This run uses the IHP SG13G2 PDK with a modified .lib file. The gates' delay, capacitance and power values were changed, so the results differ from those of the original IHP SG13G2. The other PDK files (.lef, .gds, wire RC) are unchanged.

<file path="src/rtl/buffered_rr_switch_pkg.sv">
// Shared helpers for the buffered round-robin switch: index-width functions.
package buffered_switch_pkg;

  // Width of an output index; never narrower than one bit.
  function automatic int dest_w(input int n_out);
    return ($clog2(n_out) > 1) ? $clog2(n_out) : 1;
  endfunction

  // Width of an input (source) index; never narrower than one bit.
  function automatic int src_w(input int n_in);
    return ($clog2(n_in) > 1) ? $clog2(n_in) : 1;
  endfunction

endpackage

</file>
<file path="src/rtl/buffered_rr_switch_fifo.sv">
// First-word-fall-through FIFO: head is valid whenever empty is low.
// No bypass: a push into an empty FIFO shows up on dout one cycle later.
module sync_fifo_fwft
  import buffered_switch_pkg::*;
#(
  parameter int WIDTH      = 8,
  parameter int DEPTH_LOG2 = 2
) (
  input  logic             clk,
  input  logic             reset,
  input  logic             push,
  input  logic [WIDTH-1:0] din,
  input  logic             pop,
  output logic [WIDTH-1:0] dout,
  output logic             full,
  output logic             empty
);

  localparam int DEPTH = 1 << DEPTH_LOG2;

  logic [WIDTH-1:0]      r_mem [DEPTH];
  logic [DEPTH_LOG2-1:0] r_wptr, r_rptr;
  logic [DEPTH_LOG2:0]   r_count;
  logic                  w_push, w_pop;

  // Guard against overflow/underflow so callers cannot corrupt pointers.
  assign w_push = push & ~full;
  assign w_pop  = pop & ~empty;

  assign full  = (r_count == (DEPTH_LOG2+1)'(DEPTH));
  assign empty = (r_count == '0);
  assign dout  = r_mem[r_rptr];

  // Pointer and occupancy tracking; pointers wrap naturally at DEPTH.
  always_ff @(posedge clk or negedge reset) begin
    if (!reset) begin
      r_wptr  <= '0;
      r_rptr  <= '0;
      r_count <= '0;
    end else begin
      if (w_push) r_wptr <= r_wptr + 1'b1;
      if (w_pop)  r_rptr <= r_rptr + 1'b1;
      case ({w_push, w_pop})
        2'b10:   r_count <= r_count + 1'b1;
        2'b01:   r_count <= r_count - 1'b1;
        default: r_count <= r_count;
      endcase
    end
  end

  // Storage array; contents need no reset since occupancy gates visibility.
  always_ff @(posedge clk) begin
    if (w_push) r_mem[r_wptr] <= din;
  end

endmodule

</file>
<file path="src/rtl/buffered_rr_switch.sv">
// Input-buffered crossbar: per-input FWFT FIFOs, per-output round-robin
// arbiters and registered valid/ready outputs tagged with the source input.
module buffered_rr_switch
  import buffered_switch_pkg::*;
#(
  parameter  int DATA_WIDTH      = 8,
  parameter  int INPUT_QTY       = 2,
  parameter  int OUTPUT_QTY      = 2,
  parameter  int FIFO_DEPTH_LOG2 = 2,
  localparam int DEST_W          = dest_w(OUTPUT_QTY),
  localparam int SRC_W           = src_w(INPUT_QTY)
) (
  input  logic                                  clk,
  input  logic                                  reset,
  input  logic [INPUT_QTY-1:0]                  data_in_valid,
  output logic [INPUT_QTY-1:0]                  data_in_ready,
  input  logic [INPUT_QTY-1:0][DATA_WIDTH-1:0]  data_in,
  input  logic [INPUT_QTY-1:0][DEST_W-1:0]      data_in_destination,
  output logic [OUTPUT_QTY-1:0]                 data_out_valid,
  input  logic [OUTPUT_QTY-1:0]                 data_out_ready,
  output logic [OUTPUT_QTY-1:0][DATA_WIDTH-1:0] data_out,
  output logic [OUTPUT_QTY-1:0][SRC_W-1:0]      data_out_source,
  output logic [INPUT_QTY-1:0]                  drop_pulse
);

  typedef struct packed {
    logic [DATA_WIDTH-1:0] data;
    logic [DEST_W-1:0]     destination;
  } fifo_entry_t;

  fifo_entry_t [INPUT_QTY-1:0]                 w_din, w_head;
  logic [INPUT_QTY-1:0]                        w_full, w_empty, w_push, w_pop;
  logic [INPUT_QTY-1:0]                        w_dst_ok, w_drop;
  logic [OUTPUT_QTY-1:0][INPUT_QTY-1:0]        w_req, w_pop_by_out;

  // Ready depends on occupancy only; a full FIFO never accepts even if popping.
  assign data_in_ready = ~w_full;
  assign w_push        = data_in_valid & ~w_full;

  for (genvar i = 0; i < INPUT_QTY; i++) begin : g_in
    assign w_din[i] = '{data: data_in[i], destination: data_in_destination[i]};

    sync_fifo_fwft #(
      .WIDTH      ($bits(fifo_entry_t)),
      .DEPTH_LOG2 (FIFO_DEPTH_LOG2)
    ) u_fifo (
      .clk   (clk),
      .reset (reset),
      .push  (w_push[i]),
      .din   (w_din[i]),
      .pop   (w_pop[i]),
      .dout  (w_head[i]),
      .full  (w_full[i]),
      .empty (w_empty[i])
    );

    // Each head addresses exactly one output, so requests never conflict.
    for (genvar o = 0; o < OUTPUT_QTY; o++) begin : g_req
      assign w_req[o][i] = ~w_empty[i] && (w_head[i].destination == DEST_W'(o));
    end
  end

  // A head matching no output is discarded; pops come from grants or drops.
  always_comb begin
    w_dst_ok = '0;
    w_pop    = '0;
    for (int o = 0; o < OUTPUT_QTY; o++) begin
      w_dst_ok = w_dst_ok | w_req[o];
      w_pop    = w_pop | w_pop_by_out[o];
    end
    w_drop = ~w_empty & ~w_dst_ok;
    w_pop  = w_pop | w_drop;
  end

  assign drop_pulse = w_drop;

  for (genvar o = 0; o < OUTPUT_QTY; o++) begin : g_out
    logic [SRC_W-1:0]      r_rr, r_src, w_gnt;
    logic [DATA_WIDTH-1:0] r_data;
    logic                  r_vld, w_any, w_load;

    // Round-robin search: first requester at or after r_rr, modulo INPUT_QTY.
    // Scanning from the far end lets the nearest requester win.
    always_comb begin
      int               j;
      logic [SRC_W-1:0] w_idx;
      j     = 0;
      w_idx = '0;
      w_gnt = '0;
      w_any = 1'b0;
      for (int k = INPUT_QTY-1; k >= 0; k--) begin
        j = int'(r_rr) + k;
        if (j >= INPUT_QTY) j = j - INPUT_QTY;
        w_idx = SRC_W'(j);
        if (w_req[o][w_idx]) begin
          w_any = 1'b1;
          w_gnt = w_idx;
        end
      end
    end

    assign w_load          = w_any && (!r_vld || data_out_ready[o]);
    assign w_pop_by_out[o] = w_load ? (INPUT_QTY'(1) << w_gnt) : '0;

    // Output register: load on grant, hold under backpressure, clear when drained.
    always_ff @(posedge clk or negedge reset) begin
      if (!reset) begin
        r_vld  <= 1'b0;
        r_data <= '0;
        r_src  <= '0;
        r_rr   <= '0;
      end else if (w_load) begin
        r_vld  <= 1'b1;
        r_data <= w_head[w_gnt].data;
        r_src  <= w_gnt;
        r_rr   <= (w_gnt == SRC_W'(INPUT_QTY-1)) ? '0 : w_gnt + 1'b1;
      end else if (data_out_ready[o]) begin
        r_vld  <= 1'b0;
      end
    end

    assign data_out_valid[o]  = r_vld;
    assign data_out[o]        = r_data;
    assign data_out_source[o] = r_src;
  end

endmodule

</file>
<file path="config.mk">
export PLATFORM = ihp-sg13g2
export DESIGN_NAME = buffered_rr_switch
export DESIGN_NICKNAME = d
export VERILOG_FILES = /design/src/rtl/buffered_rr_switch_pkg.sv /design/src/rtl/buffered_rr_switch_fifo.sv /design/src/rtl/buffered_rr_switch.sv
export SDC_FILE = /design/constraint.sdc
export NUM_CORES = 1
export LEC_CHECK = 0
export ABC_AREA = 1
export BUFFER_PORTS_ARGS = -buffer_cell sg13g2_buf_2
export CORE_MARGIN = 22
export CORE_UTILIZATION = 63
export CTS_CLUSTER_DIAMETER = 40
export DETAILED_ROUTE_END_ITERATION = 12
export LIB_FILES = /design/modified/sg13g2_stdcell_typ_1p20V_25C.lib
export PLACE_DENSITY = 0.87
export SYNTH_ARGS = -nofsm -noshare
export SYNTH_HDL_FRONTEND = slang
export SYNTH_SLANG_ARGS = --single-unit
export TNS_END_PERCENT = 5
</file>
<file path="constraint.sdc">
create_clock -name clk -period 1.65 [get_ports clk]
set_input_delay 0.165 -clock clk [delete_from_list [all_inputs] [get_ports clk]]
set_output_delay 0.165 -clock clk [all_outputs]
set_load 0.1 [all_outputs]
</file>
<file path="ihp-sg13g2_excerpts/config.mk">
# From ihp-sg13g2/config.mk (excerpt)
# A value set with ?= is a default, which the design's own settings replace.
export DONT_USE_CELLS += \
sg13g2_lgcp_1 \
sg13g2_sighold \
sg13g2_slgcp_1 \
sg13g2_dfrbp_2
export MIN_ROUTING_LAYER    ?= Metal2
export MAX_ROUTING_LAYER    ?= Metal5
</file>
<file path="ihp-sg13g2_excerpts/tech.lef">
# From ihp-sg13g2/lef/sg13g2_tech.lef (excerpt)
LAYER Metal2
  TYPE ROUTING ;
  DIRECTION VERTICAL ;
  PITCH 0.48 ;
  WIDTH 0.20 ;
END Metal2
LAYER Metal3
  TYPE ROUTING ;
  DIRECTION HORIZONTAL ;
  PITCH 0.42 ;
  WIDTH 0.20 ;
END Metal3
LAYER Metal4
  TYPE ROUTING ;
  DIRECTION VERTICAL ;
  PITCH 0.48 ;
  WIDTH 0.20 ;
END Metal4
LAYER Metal5
  TYPE ROUTING ;
  DIRECTION HORIZONTAL ;
  PITCH 0.42 ;
  WIDTH 0.20 ;
END Metal5
# From ihp-sg13g2/lef/sg13g2_stdcell.lef (excerpt)
SITE CoreSite
  CLASS CORE ;
  SIZE 0.48 BY 3.78 ;
END CoreSite
</file>
<file path="ihp-sg13g2_excerpts/setRC.tcl">
# From ihp-sg13g2/setRC.tcl (excerpt)
# Resistance in kohm and capacitance in pF, per um of wire. Final timing uses extracted values instead.
set_layer_rc -layer Metal2 -resistance 2.53519E-03 -capacitance 1.69121E-04
set_layer_rc -layer Metal3 -resistance 1.54329E-03 -capacitance 1.82832E-04
set_layer_rc -layer Metal4 -resistance 6.31424E-04 -capacitance 1.66454E-04
set_layer_rc -layer Metal5 -resistance 6.84051E-04 -capacitance 8.57431E-05
set_wire_rc -signal -resistance 2.07259E-03 -capacitance 1.73072E-04
set_wire_rc -clock -resistance 2.48603E-03 -capacitance 1.44812E-04
</file>
<file path="ihp-sg13g2_excerpts/modified/cells.lib">
/* modified .lib: these are not the original PDK's values */
/* An excerpt, not the whole library; the values are the modified ones that the flow read. It holds,
   for a selection of cell families, the type with the most total area after synthesis of run 1.
   Some cells of the worst setup path after layout of run 1 are included. Delay tables are given for
   some arcs of that path, cut to the rows and columns near its slews and loads. Where several
   tables fit an arc's edges, the slowest sets its delay; tables that set no delay on this path are
   left out. Further tables are examples, with their first few index points only. Other cells,
   attributes and tables are omitted. */
/* /design/modified/sg13g2_stdcell_typ_1p20V_25C.lib (modified) */
library (sg13g2_stdcell_typ_1p20V_25C) {
  delay_model : table_lookup;
  capacitive_load_unit (1,pf);
  leakage_power_unit : "1pW";
  time_unit : "1ns";
  voltage_unit : "1V";
  nom_voltage : 1.2;
  power_lut_template (POWER_7x7ds1) {
    variable_1 : input_transition_time;
    variable_2 : total_output_net_capacitance;
  }
  lu_table_template (TIMING_DELAY_7x7ds1) {
    variable_1 : input_net_transition;
    variable_2 : total_output_net_capacitance;
  }
  power_lut_template (passive_POWER_7x1ds1) {
    variable_1 : input_transition_time;
  }
  cell (sg13g2_a21o_1) {
    area : 12.7008;
    pin (X) {
      direction : "output";
      function : "((A1*A2)+B1)";
      timing () {
        related_pin : "B1";
        timing_sense : positive_unate;
        timing_type : combinational;
        when : "(A1 * !A2)";
        cell_fall (TIMING_DELAY_7x7ds1) {
          index_1 ("0.0186, 0.0966, 0.174");
          index_2 ("0.001, 0.0234");
          values ( \
            "0.0712108, 0.122255", \
            "0.0968145, 0.148153", \
            "0.115465, 0.168003" \
          );
        }
      }
    }
    pin (A1) {
      direction : "input";
      capacitance : 0.00301651;
    }
    pin (A2) {
      direction : "input";
      capacitance : 0.00311615;
    }
    pin (B1) {
      direction : "input";
      capacitance : 0.00292111;
    }
  }
  cell (sg13g2_a21oi_1) {
    area : 9.072;
    cell_leakage_power : 106.464;
    pin (Y) {
      direction : "output";
      function : "!((A1*A2)+B1)";
    }
    pin (A1) {
      direction : "input";
      capacitance : 0.00334545;
    }
    pin (A2) {
      direction : "input";
      capacitance : 0.00338493;
    }
    pin (B1) {
      direction : "input";
      capacitance : 0.0031949;
    }
  }
  cell (sg13g2_and2_1) {
    area : 9.072;
    cell_leakage_power : 132.106;
    pin (X) {
      direction : "output";
      function : "(A*B)";
      timing () {
        related_pin : "A";
        timing_sense : positive_unate;
        timing_type : combinational;
        cell_rise (TIMING_DELAY_7x7ds1) {
          index_1 ("0.0186, 0.0966, 0.174");
          index_2 ("0.001, 0.0234");
          values ( \
            "0.051712, 0.105364", \
            "0.07682, 0.131231", \
            "0.0932966, 0.148352" \
          );
        }
      }
    }
    pin (A) {
      direction : "input";
      capacitance : 0.00300022;
    }
    pin (B) {
      direction : "input";
      capacitance : 0.00299262;
    }
  }
  cell (sg13g2_buf_1) {
    area : 7.2576;
    cell_leakage_power : 120.246;
    pin (X) {
      direction : "output";
      function : "A";
      timing () {
        related_pin : "A";
        timing_sense : positive_unate;
        timing_type : combinational;
        cell_rise (TIMING_DELAY_7x7ds1) {
          index_1 ("0.0186, 0.0966");
          index_2 ("0.0234, 0.039, 0.0648");
          values ( \
            "0.069189, 0.0953346, 0.138491", \
            "0.0895368, 0.115725, 0.158814" \
          );
        }
        cell_fall (TIMING_DELAY_7x7ds1) {
          index_1 ("0.0966, 0.174");
          index_2 ("0.001, 0.0234, 0.039");
          values ( \
            "0.0512888, 0.0852816, 0.106251", \
            "0.0632526, 0.0980784, 0.119113" \
          );
        }
      }
    }
    pin (A) {
      direction : "input";
      capacitance : 0.00291977;
    }
  }
  cell (sg13g2_dfrbpq_1) {
    area : 48.9888;
    cell_leakage_power : 347.151;
    pin (Q) {
      direction : "output";
      function : "IQ";
      timing () {
        related_pin : "CLK";
        timing_sense : non_unate;
        timing_type : rising_edge;
        cell_fall (TIMING_DELAY_7x7ds1) {
          index_1 ("0.0186, 0.0966, 0.174");
          index_2 ("0.039, 0.0648, 0.108");
          values ( \
            "0.202297, 0.249713, 0.329056", \
            "0.23373, 0.281122, 0.36034", \
            "0.25466, 0.302036, 0.381251" \
          );
        }
      }
    }
    pin (CLK) {
      direction : "input";
      capacitance : 0.00335131;
      internal_power () {
        rise_power (passive_POWER_7x1ds1) {
          index_1 ("0.0186, 0.0966, 0.174");
          values ( \
            "0.0134771, 0.0130058, 0.013038" \
          );
        }
      }
    }
    pin (D) {
      direction : "input";
      capacitance : 0.00171774;
    }
    pin (RESET_B) {
      direction : "input";
      capacitance : 0.00615486;
    }
    ff (IQ,IQN) {
      clear : "RESET_B'";
      clocked_on : "CLK";
      next_state : "D";
    }
  }
  cell (sg13g2_inv_1) {
    area : 5.4432;
    cell_leakage_power : 47.8824;
    pin (Y) {
      direction : "output";
      function : "!(A)";
    }
    pin (A) {
      direction : "input";
      capacitance : 0.00312552;
    }
  }
  cell (sg13g2_inv_8) {
    area : 18.144;
    pin (Y) {
      direction : "output";
      function : "!(A)";
      timing () {
        related_pin : "A";
        timing_sense : negative_unate;
        timing_type : combinational;
        cell_rise (TIMING_DELAY_7x7ds1) {
          index_1 ("0.0966, 0.174");
          index_2 ("0.001, 0.1872, 0.312");
          values ( \
            "0.0270446, 0.114313, 0.155002", \
            "0.032943, 0.144597, 0.190012" \
          );
        }
      }
    }
    pin (A) {
      direction : "input";
      capacitance : 0.0244713;
    }
  }
  cell (sg13g2_mux2_1) {
    area : 18.144;
    cell_leakage_power : 248.802;
    pin (X) {
      direction : "output";
      function : "(!S*A0)+(S*A1)";
      timing () {
        related_pin : "A0";
        timing_sense : positive_unate;
        timing_type : combinational;
        cell_rise (TIMING_DELAY_7x7ds1) {
          index_1 ("0.0186, 0.0966, 0.174");
          index_2 ("0.001, 0.0234");
          values ( \
            "0.0552114, 0.104564", \
            "0.0800298, 0.129615", \
            "0.0969185, 0.147128" \
          );
        }
      }
      internal_power () {
        related_pin : "S";
        rise_power (POWER_7x7ds1) {
          index_1 ("0.0186, 0.0966, 0.174");
          index_2 ("0.001, 0.0234");
          values ( \
            "0.0143413, 0.0149426", \
            "0.014197, 0.0147678", \
            "0.0141477, 0.0146067" \
          );
        }
      }
    }
    pin (A0) {
      direction : "input";
      capacitance : 0.00369813;
    }
    pin (A1) {
      direction : "input";
      capacitance : 0.00383653;
    }
    pin (S) {
      direction : "input";
      capacitance : 0.00671691;
    }
  }
  cell (sg13g2_nand2_1) {
    area : 7.2576;
    cell_leakage_power : 95.8698;
    pin (Y) {
      direction : "output";
      function : "!(A*B)";
      internal_power () {
        related_pin : "B";
        rise_power (POWER_7x7ds1) {
          index_1 ("0.0186, 0.0966");
          index_2 ("0.001, 0.0234");
          values ( \
            "0.00209078, 0.00224892", \
            "0.00192727, 0.00210301" \
          );
        }
      }
    }
    pin (A) {
      direction : "input";
      capacitance : 0.00328996;
    }
    pin (B) {
      direction : "input";
      capacitance : 0.00339506;
    }
  }
  cell (sg13g2_nand2_2) {
    area : 10.8864;
    pin (Y) {
      direction : "output";
      function : "!(A*B)";
      timing () {
        related_pin : "A";
        timing_sense : negative_unate;
        timing_type : combinational;
        cell_fall (TIMING_DELAY_7x7ds1) {
          index_1 ("0.0966, 0.174, 0.3294");
          index_2 ("0.001, 0.0468");
          values ( \
            "0.0340649, 0.118919", \
            "0.0423216, 0.14409", \
            "0.0534348, 0.183692" \
          );
        }
      }
    }
    pin (A) {
      direction : "input";
      capacitance : 0.00637445;
    }
    pin (B) {
      direction : "input";
      capacitance : 0.00651297;
    }
  }
  cell (sg13g2_nor2_1) {
    area : 7.2576;
    cell_leakage_power : 82.0943;
    pin (Y) {
      direction : "output";
      function : "!(A+B)";
      timing () {
        related_pin : "A";
        timing_sense : negative_unate;
        timing_type : combinational;
        cell_rise (TIMING_DELAY_7x7ds1) {
          index_1 ("0.0186, 0.0966");
          index_2 ("0.001, 0.0234");
          values ( \
            "0.0352362, 0.14525", \
            "0.0551129, 0.171394" \
          );
        }
      }
    }
    pin (A) {
      direction : "input";
      capacitance : 0.0031319;
    }
    pin (B) {
      direction : "input";
      capacitance : 0.00300663;
    }
  }
  cell (sg13g2_o21ai_1) {
    area : 9.072;
    cell_leakage_power : 94.98;
    pin (Y) {
      direction : "output";
      function : "!((A1+A2)*B1)";
      timing () {
        related_pin : "B1";
        timing_sense : negative_unate;
        timing_type : combinational;
        when : "(!A1 * A2)";
        cell_fall (TIMING_DELAY_7x7ds1) {
          index_1 ("0.0186, 0.0966");
          index_2 ("0.001, 0.0234");
          values ( \
            "0.0351124, 0.144234", \
            "0.0590165, 0.189641" \
          );
        }
      }
    }
    pin (A1) {
      direction : "input";
      capacitance : 0.00364127;
    }
    pin (A2) {
      direction : "input";
      capacitance : 0.00360785;
    }
    pin (B1) {
      direction : "input";
      capacitance : 0.0034664;
    }
  }
  cell (sg13g2_tiehi) {
    area : 7.2576;
    cell_leakage_power : 41.2269;
    pin (L_HI) {
      direction : "output";
      function : "1";
    }
  }
  cell (sg13g2_xnor2_1) {
    area : 14.5152;
    cell_leakage_power : 163.604;
    pin (Y) {
      direction : "output";
      function : "!(A^B)";
      timing () {
        related_pin : "A";
        timing_sense : non_unate;
        timing_type : combinational;
        cell_rise (TIMING_DELAY_7x7ds1) {
          index_1 ("0.0186, 0.0966, 0.174");
          index_2 ("0.001, 0.0234, 0.039");
          values ( \
            "0.0391652, 0.134219, 0.19897", \
            "0.0589952, 0.15738, 0.222393", \
            "0.071314, 0.177384, 0.242959" \
          );
        }
      }
    }
    pin (A) {
      direction : "input";
      capacitance : 0.00781429;
    }
    pin (B) {
      direction : "input";
      capacitance : 0.00707275;
    }
  }
}
</file>
The following results are with the modified .lib, not the original.
**Yosys cells after proc, flatten, opt, wreduce, memory -nomap -nowiden**

Memory sizes are Yosys's and may differ from the RTL's.
Cells that the tools add are included.

- Memories: 2
- Register bits after elaboration: 36
- Latch bits: 0
- Memory bits (writable): 72
- Memory bits (read-only): 0
- Output and inout port bits: 24
- Word-level logic and storage cells: 122
- Input bits: 24

- Shift operators: 2
- $lt $le $gt $ge: 10
- Multiply operators: 0
- Reductions and logical operators: 16
- Equality and inequality tests: 6
- Div/mod/pow operators: 0
- Add/subtract/negate cells: 16
- Mux-type cells: 38
- Bitwise operators: 18

Memory list:

| memory | words | bits a word | read ports | clocked after memory_dff | wr ports | line | text |
|---|---|---|---|---|---|---|---|
| g_in[0].u_fifo.r_mem | 4 | 9 | 1 | 0 | 1 | buffered_rr_switch_fifo.sv:21 | `logic [WIDTH-1:0] r_mem [DEPTH];` |
| g_in[1].u_fifo.r_mem | 4 | 9 | 1 | 0 | 1 | buffered_rr_switch_fifo.sv:21 |  |

Operators with widths:

| operator | count |
|---|---|
| 2-to-1 mux 9 bit | 4 |
| 2-to-1 mux 1 bit | 30 |
| less-than comparator 1 x 2 -> 1 bit, second input constant | 6 |
| case mux 3 bit (2 select lines) | 2 |
| adder 2 x 1 -> 2 bit, second input constant | 4 |
| nonzero test 2 bit | 4 |
| adder 3 x 1 -> 3 bit, second input constant | 2 |
| equality test 3 bit, second input constant | 2 |
| logical AND 1 bit | 6 |
| zero test 3 bit | 2 |
| NOT 1 bit | 6 |
| NOT 2 bit | 3 |
| OR 2 bit | 3 |
| subtractor 3 x 1 -> 3 bit, second input constant | 2 |
| adder 1 x 1 -> 2 bit, second input constant | 2 |
| AND 1 bit | 4 |
| AND 2 bit | 2 |
| equality test 2 x 1 -> 1 bit, second input constant | 2 |
| equality test 2 bit, second input constant | 2 |
| greater-or-equal comparator 1 x 2 -> 1 bit, second input constant | 2 |
| greater-or-equal comparator 2 bit, second input constant | 2 |
| 2-to-1 mux 2 bit | 2 |
| << shifter 1 x 1 -> 2 bit, first input constant | 2 |
| subtractor 1 bit, second input constant | 4 |
| other kinds (3) | 6 |

**Logic depth before layout (Yosys ltp)**

Gate-level depths: netlist of run 1.

- Depth in word-level cells: 14
- Gate-level depth with buffers: 15
- Depth with buffers taken out: 13

**Cells and area by module**

Synthesis of run 1 repeated with hierarchy kept, for this count alone.

- Cells, all modules: 665
- Area, all modules: 9810.5 um^2

By module, submodules not included:

| module | cells each | area each (um^2) | seq. area each (um^2) | instances |
|---|---|---|---|---|
| sync_fifo_fwft | 248 | 3777.6 | 2106.5 | 2 |
| buffered_rr_switch | 169 | 2255.3 | 1077.8 | 1 |

**Least setup slack after synthesis of run 1**

No wires, ideal clock.

- Path type: reg2reg
- Start: register g_in[0].u_fifo.r_count[0]
- End: memory g_in[0].u_fifo.r_mem[2][8] in the netlist's numbering
- Setup slack: 0.476 ns
- Library setup time: 0.098 ns
- Path buffers: 2
- Data arrival time: 1.075 ns
- Data required time: 1.552 ns
- Cell stages (with the launch flop): 9
- Cells stage by stage: dfrbpq_1 -> nor2_2 -> nand2_1 -> nand2_2 -> inv_1 -> nand3_1 -> buf_2 -> buf_1 -> mux2_1

- Word-level cells in the longest chain between the ends: 6

Ends and longest elaborated chain:

| item | line | text |
|---|---|---|
| start: declaration | buffered_rr_switch_fifo.sv:23 | `logic [DEPTH_LOG2:0] r_count;` |
| start signal: assignment | buffered_rr_switch_fifo.sv:44 | `2'b10: r_count <= r_count + 1'b1;` |
| start signal: assignment | buffered_rr_switch_fifo.sv:45 | `2'b01: r_count <= r_count - 1'b1;` |
| start signal: assignment | buffered_rr_switch_fifo.sv:46 | `default: r_count <= r_count;` |
| equality test 3 bit | buffered_rr_switch_fifo.sv:30 | `assign full = (r_count == (DEPTH_LOG2+1)'(DEPTH));` |
| NOT 2 bit | - |  |
| net data_in_ready[0] | buffered_rr_switch.sv:16 | `output logic [INPUT_QTY-1:0] data_in_ready,` |
| AND 2 bit | buffered_rr_switch.sv:38 | `assign w_push = data_in_valid & ~w_full;` |
| AND 1 bit | buffered_rr_switch_fifo.sv:27 | `assign w_push = push & ~full;` |
| 2-to-1 mux 1 bit | buffered_rr_switch_fifo.sv:53 | `if (w_push) r_mem[r_wptr] <= din;` |
| 2-to-1 mux 1 bit (implied by the code) | buffered_rr_switch_fifo.sv:53 |  |
| end: declaration | buffered_rr_switch_fifo.sv:21 |  |

The timed path passes the listed nets, and every way through them passes these cells.

**Worst setup path in the final report of run 1**

- Start: register g_in[0].u_fifo.r_rptr[0]
- End: register g_out[1].r_data[3]

- Word-level cells in the longest chain between the ends: 8

Ends and longest elaborated chain:

| item | line | text |
|---|---|---|
| start: declaration | buffered_rr_switch_fifo.sv:22 | `logic [DEPTH_LOG2-1:0] r_wptr, r_rptr;` |
| start signal: assignment | buffered_rr_switch_fifo.sv:42 | `if (w_pop) r_rptr <= r_rptr + 1'b1;` |
| memory (4 x 9 bit) (*) | - |  |
| logical AND 1 bit | buffered_rr_switch.sv:59 | `assign w_req[o][i] = ~w_empty[i] && (w_head[i].destination == DEST_W'(o));` |
| 2-to-1 mux 1 bit (implied by the code) (2 in series) | buffered_rr_switch.sv:95 | `if (w_req[o][w_idx]) begin` |
| 2-to-1 mux 1 bit (2 in series) | buffered_rr_switch.sv:95 |  |
| 2-to-1 mux 9 bit (implied by the code) (2 in series) | buffered_rr_switch.sv:114 | `r_data <= w_head[w_gnt].data;` |
| end signal: assignment | buffered_rr_switch.sv:114 |  |
| end: declaration | buffered_rr_switch.sv:79 | `logic [DATA_WIDTH-1:0] r_data;` |

Every way passes the cells marked *; elsewhere a longest branch is shown, timed or not. The select of a mux whose other input is x is not followed.
A chain may end at the register's enable or synchronous reset.

**Cells and area after synthesis of run 1, for the excerpt's cell types**

Cells by type:

| cell | count | area (um^2) |
|---|---|---|
| dfrbpq_1 | 108 | 5290.8 |
| nand2_1 | 115 | 834.6 |
| mux2_1 | 32 | 580.6 |
| o21ai_1 | 64 | 580.6 |
| a21oi_1 | 35 | 317.5 |
| inv_1 | 48 | 261.3 |
| xnor2_1 | 12 | 174.2 |
| nand2_2 | 15 | 163.3 |
| a21o_1 | 10 | 127.0 |
| buf_1 | 15 | 108.9 |
| nor2_1 | 9 | 65.3 |
| inv_8 | 2 | 36.3 |
| and2_1 | 1 | 9.1 |
| tiehi | 1 | 7.3 |
| other types (19) | 69 | 787.1 |
| all cells | 536 | 9343.8 |

**Slew, load and delay along the final worst setup path of run 1**

Extracted parasitics: loads include the wires, and delays are computed at the effective capacitance, not at the whole load.

- Path type: reg2reg
- Launch clock arrival: 0.2103 ns

Arcs:

| cell | pins | edges | input wire delay (ns) | input transition (ns) | output load (pF) | arc delay (ns) | output arrival (ns) |
|---|---|---|---|---|---|---|---|
| dfrbpq_1 | CLK to Q | rise to fall | 0.0000 | 0.0212 | 0.0435 | 0.2110 | 0.4213 |
| inv_8 | A to Y | fall to rise | 0.0010 | 0.1148 | 0.0228 | 0.0393 | 0.4616 |
| buf_1 | A to X | rise to rise | 0.0002 | 0.0311 | 0.0424 | 0.1038 | 0.5656 |
| nand2_2 | A to Y | rise to fall | 0.0002 | 0.1066 | 0.0043 | 0.0413 | 0.6072 |
| nand3_1 | A to Y | fall to rise | 0.0000 | 0.0286 | 0.0180 | 0.0552 | 0.6624 |
| nand3_1 | A to Y | rise to fall | 0.0001 | 0.0651 | 0.0081 | 0.0731 | 0.7356 |
| a21oi_1 | A2 to Y | fall to rise | 0.0001 | 0.0652 | 0.0209 | 0.1508 | 0.8865 |
| inv_1 | A to Y | rise to fall | 0.0001 | 0.1538 | 0.0301 | 0.1450 | 1.0316 |
| buf_1 | A to X | fall to fall | 0.0003 | 0.1082 | 0.0314 | 0.0975 | 1.1295 |
| nand2_1 | A to Y | fall to rise | 0.0007 | 0.0621 | 0.0057 | 0.0352 | 1.1654 |
| o21ai_1 | B1 to Y | rise to fall | 0.0001 | 0.0281 | 0.0071 | 0.0685 | 1.2339 |
| a21o_1 | B1 to X | fall to fall | 0.0001 | 0.0708 | 0.0047 | 0.0967 | 1.3307 |

- Data arrival time: 1.3308 ns
- Data required time: 1.7651 ns
- Setup slack: 0.4343 ns

The following results are with the modified .lib, not the original.
==> results of run 1 <==
-- flip-flops by register name (all words and copies together) (netlist names) --
register / cells
g_out.r_vld: 2
g_out.r_src: 2
g_in.u_fifo.r_mem: 72
g_in.u_fifo.r_count: 6
g_in.u_fifo.r_rptr: 4
g_in.u_fifo.r_wptr: 4
g_out.r_data: 16
g_out.r_rr: 2
-- cells in the final DEF, fill, tap and decap left out, types with 15 or more instances in the layout --
cell and n:
sg13g2_dfrbpq_1 108, sg13g2_nand3_1 20, sg13g2_inv_1 48, sg13g2_nand2_1 115, sg13g2_buf_1 32, sg13g2_buf_8 16
sg13g2_nand2_2 15, sg13g2_o21ai_1 64, sg13g2_mux2_1 32, sg13g2_tiehi 72, sg13g2_a21oi_1 35, sg13g2_buf_2 49
-- cell type report --
cell class                      count  area, um^2  area share
Sequential cell                   108        5290       0.499
Multi-Input combinational cell    342        3360       0.317
Clock buffer                       21         428      0.0404
Tie cell                           74         537      0.0507
Inverter                           56         345      0.0325
Timing Repair Buffer               77         640      0.0604
-- worst max-delay path: stages, from the launching register on --
cell	delay (ns)
sg13g2_dfrbpq_1	0.21
sg13g2_inv_8	0.04
sg13g2_buf_1	0.10
sg13g2_nand2_2	0.04
sg13g2_nand3_1	0.06
sg13g2_nand3_1	0.07
sg13g2_a21oi_1	0.15
sg13g2_inv_1	0.15
sg13g2_buf_1	0.10
sg13g2_nand2_1	0.04
sg13g2_o21ai_1	0.07
sg13g2_a21o_1	0.10
-- cell families (layout without fill, tap and decap cells) --
| logic type | Yosys count | count (layout) | synth area share |
|---|---|---|---|
| and+or+nand+nor | 177 | 177 | 0.154 |
| muxes | 32 | 32 | 0.0621 |
| other | 2 | 74 | 0.00155 |
| AOI/OAI and AO/OA | 119 | 119 | 0.122 |
| buffers and inverters | 84 | 154 | 0.0726 |
| xor gates and xnor gates | 14 | 14 | 0.0217 |
| DFF | 108 | 108 | 0.566 |
-- worst min path at each step --
stage	startpoint	to	slack, ns
floorplan	g_in[1].u_fifo.r_count[0]	g_in[1].u_fifo.r_count[0]	0.22
global placement	g_in[1].u_fifo.r_count[0]	g_in[1].u_fifo.r_count[0]	0.23
detailed placement	g_in[1].u_fifo.r_count[0]	g_in[1].u_fifo.r_count[0]	0.23
CTS	data_in[3]	g_in[0].u_fifo.r_mem[1][4]	0.08
global route	data_in[13]	g_in[1].u_fifo.r_mem[2][6]	0.07
finish	data_in[13]	g_in[1].u_fifo.r_mem[2][6]	0.09
-- per-stage QoR --
step | worst slack, ns | util | hold WS [ns] | cells | instance area, um^2
after floorplan | 0.476 | - | 0.220 | 608 | 9870
after global placement | 0.551 | 0.693 | 0.230 | 657 | 10200
after detailed placement | 0.465 | 0.693 | 0.232 | 657 | 10200
after CTS | 0.451 | 0.722 | 0.0796 | 678 | 10600
after global routing | 0.335 | 0.722 | 0.0724 | 678 | 10600
final | 0.434 | 0.722 | 0.0893 | 678 | 10600
-- layer usage --
metal / GRT usage / vias to the layer above / part of all wire
Metal4: 0.000977 / 0 / 0.044
Metal3: 0.121 / 119 / 0.43
Metal2: 0.200 / 1721 / 0.53
Metal1: - / 2044 / -
Metal5: 0 / - / 0
-- where the power goes --
group	switching [mW]	internal, mW
sequential	0.545	6.64
combinational	3.12	2.01
clock	0.687	1.09
total	4.35	9.74
==> results.txt, run 1 <==
The run finished, with violations left. The checks that failed: max-fanout violations. The logs give 0 for the number of antenna-violating nets in the routed design and 8.34 mm for the Metal2 routed wirelength after detailed routing. The pre-antenna-repair detailed-routing pass consisted of 4 iterations.

The share of the clock period used by the worst path after layout is 0.737. Post-CTS timing repair inserted 0 buffers for setup. The tightest slew margin relative to the limit was 0.880; the antenna cell count was 0. Via count normalized by instance count: 5.73. The CTS root buffer was sg13g2_buf_4. The logs give 189 for the starting DRC count in detailed routing and 691 um for the Metal4 wire length. After detailed routing, the average wire length per cell comes to 23.3 um. The core region is 14,700 um^2.

In this run, distinct cell masters in the synthesized netlist total 33. The power density normalized to cell area is 1330 nW/um^2. The type of element capturing the critical path was a register. The tightest min-delay check is of the primary input to register type. The clock transition at the register clock pins on the worst setup and hold paths after CTS was 0.02 ns. The worst-path maximum fanout works out to 7. The run gives 0.531 as the weighted congestion at the end of routability-driven global placement. TritonCTS built the clock tree. For the worst endpoint required time, the log shows 1.77 ns.

The share of the synthesized area in the top cell type works out to 0.566. Measured along the y axis, the die boundary spans 166 um. The count of filler cells inserted in the layout was 645. In this run the static leakage power is 248 nW. TritonCTS created 17 clock buffers. Setup repair after global routing left no endpoint under its margin.

The tools report the end of the worst register-to-register path as g_out[1].r_data[3]. The share of post-route cells with drive strength above 1 works out to 0.139. Relative to the synthesized area, the layout overhead comes to 13.5%. The tools report the full die area as 27,500 um^2. The floorplan step set the die width to 166 um.

Synthesis handed over a netlist of 536 instances. After synthesis the netlist holds a flip-flop and latch count of 108. After synthesis, the cell types taking the most area are sg13g2_dfrbpq_1 (57%), sg13g2_nand2_1 (8.9%), sg13g2_mux2_1 (6.2%). The number of buffers added on ports was 45.

The mean area per synthesized cell works out to 17.4 um^2. The max-fanout violation count is 1. The worst setup path is launched from a register. By count the netlist is led by sg13g2_nand2_1 (115), sg13g2_dfrbpq_1 (108), sg13g2_o21ai_1 (64), sg13g2_inv_1 (48), sg13g2_a21oi_1 (35). The floorplan has 32 rows.

The synthesized design spends more area on one cell type than any other, namely sg13g2_dfrbpq_1. The HPWL after detailed placement is 12.4 mm. The run gives 0.636 as the initial core utilization. The logs give 0 ns for the aggregate negative setup slack and 9340 um^2 for the post-synthesis instance area. The tools report the post-route total power as 14.1 mW. The clock sink count is 108. The first element of the critical path is g_in[0].u_fifo.r_rptr[0].

The count of boundary I/O pins was 48. Following the worst setup path forward leads to its endpoint at g_out[1].r_data[3]. In this run the critical register-to-register path is launched from g_in[0].u_fifo.r_rptr[0]. The logs give 0 for the number of antenna violations at the first check in global routing and 0 for the hold-fix buffer count after cts.

The worst register-to-register path has a depth of 11. The maximum number of pins on one net before global-route repair came out at 17. The amount of wire on Metal3 after detailed routing is 6.75 mm, and the maximum clock path buffer count is 2. The tools report the number of max-slew violations in the final report as 0. The H-tree was split into 4 levels. After clock tree synthesis, the repair step resized 0 gates. Transition time of the tightest slew-check pin: 0.301 ns.

The routed design has 15.8 mm of wire. For this run the aggregate overflow at the end of global routing stands at 0. For this run, the post-layout net count is 700. The clock period could shrink to 1.22 ns. The number of global-route vias before repair is 3,917.

Sequential element share of the synthesized area: 0.566. Across the run, the number of max-cap violations was 0. The routed layout has 3,884 vias.

The largest clock skew in the final design came out at 0.00265 ns. The critical path is of the register to register type. VDD sags by at most 17.3 mV.

The logs give 0.823 GHz for the upper clock frequency limit and 0 for the setup-violating endpoint count in the final report. The number of DRC violations after detailed routing came out at 0. Along the worst hold path, the cell count comes to 3. In the post-synthesis netlist, the cell with the most instances is sg13g2_nand2_1. The wire length of the first global-routing pass was 25.0 mm; the number of well taps was 0.

The number of synthesis warnings was 1. The data arrival time of the worst path is 1.33 ns. The global-route usage over all layers was 0.0782. Clock latency on the worst-skew pair, taken at its later pin, is 0.21 ns. The run gives 0 as the final hold violation count.

The setup check on the worst reg-to-reg path leaves a slack of 0.43 ns. For this run, the leading register cell type out of synthesis is sg13g2_dfrbpq_1.
Note: power is estimated with default switching activity, not from simulation.
==> run 2: changes to the inputs <==
--- a/config.mk
+++ b/config.mk
@@ -8,11 +8,11 @@
 export ABC_AREA = 1
 export BUFFER_PORTS_ARGS = -buffer_cell sg13g2_buf_2
 export CORE_MARGIN = 22
-export CORE_UTILIZATION = 63
+export CORE_UTILIZATION = 59
 export CTS_CLUSTER_DIAMETER = 40
 export DETAILED_ROUTE_END_ITERATION = 12
 export LIB_FILES = /design/modified/sg13g2_stdcell_typ_1p20V_25C.lib
-export PLACE_DENSITY = 0.87
+export PLACE_DENSITY = 0.82
 export SYNTH_ARGS = -nofsm -noshare
 export SYNTH_HDL_FRONTEND = slang
 export SYNTH_SLANG_ARGS = --single-unit
==> constraint.sdc (replaced) <==
create_clock -name clk -period 1.25 [get_ports clk]
set_input_delay 0.125 -clock clk [delete_from_list [all_inputs] [get_ports clk]]
set_output_delay 0.125 -clock clk [all_outputs]
set_load 0.1 [all_outputs]
The following results are with the modified .lib, not the original.
==> results.txt, run 2 (synthesis gave the netlist of run 1 again) <==
Metal2 routed wirelength after detailed routing: 7.66 mm. The detailed router finished its first iteration with 202 violations. After clock tree synthesis, the clock-pin slew on the worst setup and hold paths is 0.02 ns. In the layout the commonest cells are sg13g2_nand2_1 (115), sg13g2_dfrbpq_1 (108), sg13g2_tiehi (72).

Setup slack on the critical path of the routed design comes to 0.186 ns. Setup repair after global routing left no endpoint under its margin. The run gives 681 as the count of placed standard cells in the final layout, fillers left out. The initialized floorplan defines 33 standard-cell rows. For the number of global-route vias before repair, the log shows 4,067. The floorplan step defined a die boundary enclosing 28,800 um^2.

The core region is 15,700 um^2. Summing over every cut layer, the via total after detailed routing is 3,884. For the post-route total power, the log shows 18.6 mW. The slack of the worst reg-to-reg path is 0.19 ns, and the weighted congestion at the end of routability-driven global placement is 0.507.

The tools report the startpoint of the most critical hold path as data_in[12]. The initial core utilization came out at 0.596. In the final layout, the registers with the most flip-flops are g_in.u_fifo.r_mem x72, g_out.r_data x16, g_in.u_fifo.r_count x6. The logs give 0 for the number of antenna violations at the first check in global routing and 25.1 mm for the wire length of the first global-routing pass. The total area of sequential cells was 5290 um^2.

The number of max-slew violations in the final report is 0. Hold-fix buffer count after cts: 0. The tools report the final routed wirelength across all metal layers as 15.5 mm. The tools report the sort of element at the start of the critical path as a register. The run gives 0 as the final hold violation count. TritonCTS built the clock tree. The die outline height is 170 um, and the number of flip-flops in the largest register is 72. The run gives 5.73 mW as the total net switching power.

The number of iterations in the first detailed-routing pass is 4. The clock sink count was 108. The checks that failed: max-fanout violations. Metal4 wire length: 585 um. After detailed routing, the number of remaining DRC violations is 0. Detailed placement finished with a half-perimeter wire length of 12.2 mm. The flow ran to the end, but the final reports show violations.

The share of post-route cells with drive strength above 1 is 0.141, and the worst endpoint required time is 1.36 ns. For the CTS buffer count, the log shows 17. In the routed layout, each cell is associated on average with a via count of 5.70. The post-detailed-route wirelength per cell was 22.7 um; the core utilization of the finished layout was 0.677.

48 I/O pins were placed. The class of the tightest hold or removal check was primary input to register. The clock network fraction of design power came out at 0.126.

The number of buffers added on ports was 45; the largest clock skew in the final design was 0.00791 ns. The worst setup path is captured at a register. The max-fanout violation count was 1.

The global-route usage over all layers is 0.0755, and the transition time of the tightest slew-check pin is 0.216 ns. Register share of total power: 0.510. Post-CTS repair changed the size of 0 cells.

Along the worst path, the maximum fanout reaches 8. The run gives 0.21 ns as the clock insertion delay at the later pin of the skew report. The flow inserted 0 tap cells. The run gives 2 as the maximum clock path buffer count. The instance count along the most critical hold path was 3. The number of cells on the worst reg-to-reg path is 8. The proportion of total power due to net switching is 0.308. The die span in x was 170 um. The CTS root buffer was sg13g2_buf_4. Setup violations remaining at the end of the flow were counted as 0. The depth of the CTS H-tree was 4. Buffers added to address setup during post-CTS repair amount to 0.

The logs give 35.2 mV for the peak supply drop and 0.0529 ns for the minimum hold slack. The upper clock frequency limit came out at 0.940 GHz. The worst register-to-register path begins at g_in[1].u_fifo.r_rptr[1].

Cell internal power was estimated by the tool at 12.9 mW. The leakage dissipation is 287 nW, and the area taken by multi-input logic gates is 3360 um^2. The maximum number of pins on one net before global-route repair is 17. The final instance area is 10,600 um^2. The share of the clock period used by the worst path after layout works out to 0.851. Leaving out fill and tap cells, the most frequent cell in the layout is sg13g2_nand2_1. Relative to the synthesized area, the layout overhead comes to 13.7%. The count of filler cells inserted in the layout was 759. The endpoint of the worst hold path was g_in[1].u_fifo.r_mem[0][5]. The combinational fraction of design power was 0.363. In the final design database the tool counted 703 nets. The tightest slew margin relative to the limit was 0.914; the amount of wire on Metal3 after detailed routing was 7.21 mm. The endpoint identified for the worst register-to-register timing path is g_out[1].r_data[2]. Timing analysis after detailed placement gives a worst setup slack of 0.201 ns.

The power density normalized to cell area works out to 1750 nW/um^2. 0 antenna diodes ended up in the layout. The register containing the most flip-flops in the final layout was g_in.u_fifo.r_mem.

In the final timing run, aggregate negative setup slack is 0 ns. The kind of critical path is register to register. After global routing the overflow that remains totals 0. The number of placed instances, taps included was 660; the data arrival time of the worst path was 1.18 ns. The clock period minus worst slack is 1.06 ns, and the number of antenna-violating nets in the routed design is 0. In this run the cell area measured after placement is 10,200 um^2.

The max-cap check violation count is 0.
run 2: cell types whose count changed in the layout (fill, tap and decap cells not counted):
cell,before,now
sg13g2_buf_1,32,33
sg13g2_buf_2,49,51
run 2: layout make-up:
class / count / share of cell area
sequential: 108 / 0.498
multi-input combinational: 342 / 0.316
timing repair buffer: 80 / 0.0627
inverter: 56 / 0.0324
clock buffer: 21 / 0.0403
tie: 74 / 0.0505
run 2: power groups by stage:
stage	Sequential, mW	Combinational [mW]	Clock (mW)
finish	9.50	6.76	2.35
global route	9.63	7.34	2.50
CTS	9.51	6.76	2.39
detailed placement	9.54	6.72	0
global placement	9.50	6.53	0
floorplan	10.1	4.94	0
run 2: routing by layer:
layer / global-route usage / vias to the layer above / part of all wire
Metal1: - / 2050 / -
Metal2: 0.183 / 1742 / 0.49
Metal4: 0.000158 / 4 / 0.038
Metal5: 0 / - / 0.0027
Metal3: 0.126 / 88 / 0.47
run 2: worst max path at each step:
| stage | startpoint | endpoint | depth (start not counted) | slack [ns] |
|---|---|---|---|---|
| floorplan | g_in[0].u_fifo.r_count[0] | g_in[0].u_fifo.r_mem[2][8] | 8 | 0.08 |
| global placement | g_in[0].u_fifo.r_rptr[0] | g_out[1].r_data[5] | 8 | 0.23 |
| detailed placement | g_in[1].u_fifo.r_rptr[1] | g_out[1].r_data[3] | 8 | 0.20 |
| CTS | g_in[1].u_fifo.r_rptr[1] | g_out[1].r_data[2] | 8 | 0.20 |
| global route | g_in[1].u_fifo.r_rptr[1] | g_in[1].u_fifo.r_count[0] | 9 | 0.09 |
| finish | g_in[1].u_fifo.r_rptr[1] | g_out[1].r_data[2] | 8 | 0.19 |
run 2: worst max-delay path, cell delays in order (launching register included):
cell	delay, ns
sg13g2_dfrbpq_1	0.22
sg13g2_inv_2	0.11
sg13g2_nand3_1	0.06
sg13g2_nand3_1	0.07
sg13g2_a21oi_1	0.14
sg13g2_inv_1	0.18
sg13g2_nand2_1	0.05
sg13g2_o21ai_1	0.06
sg13g2_a21o_1	0.09
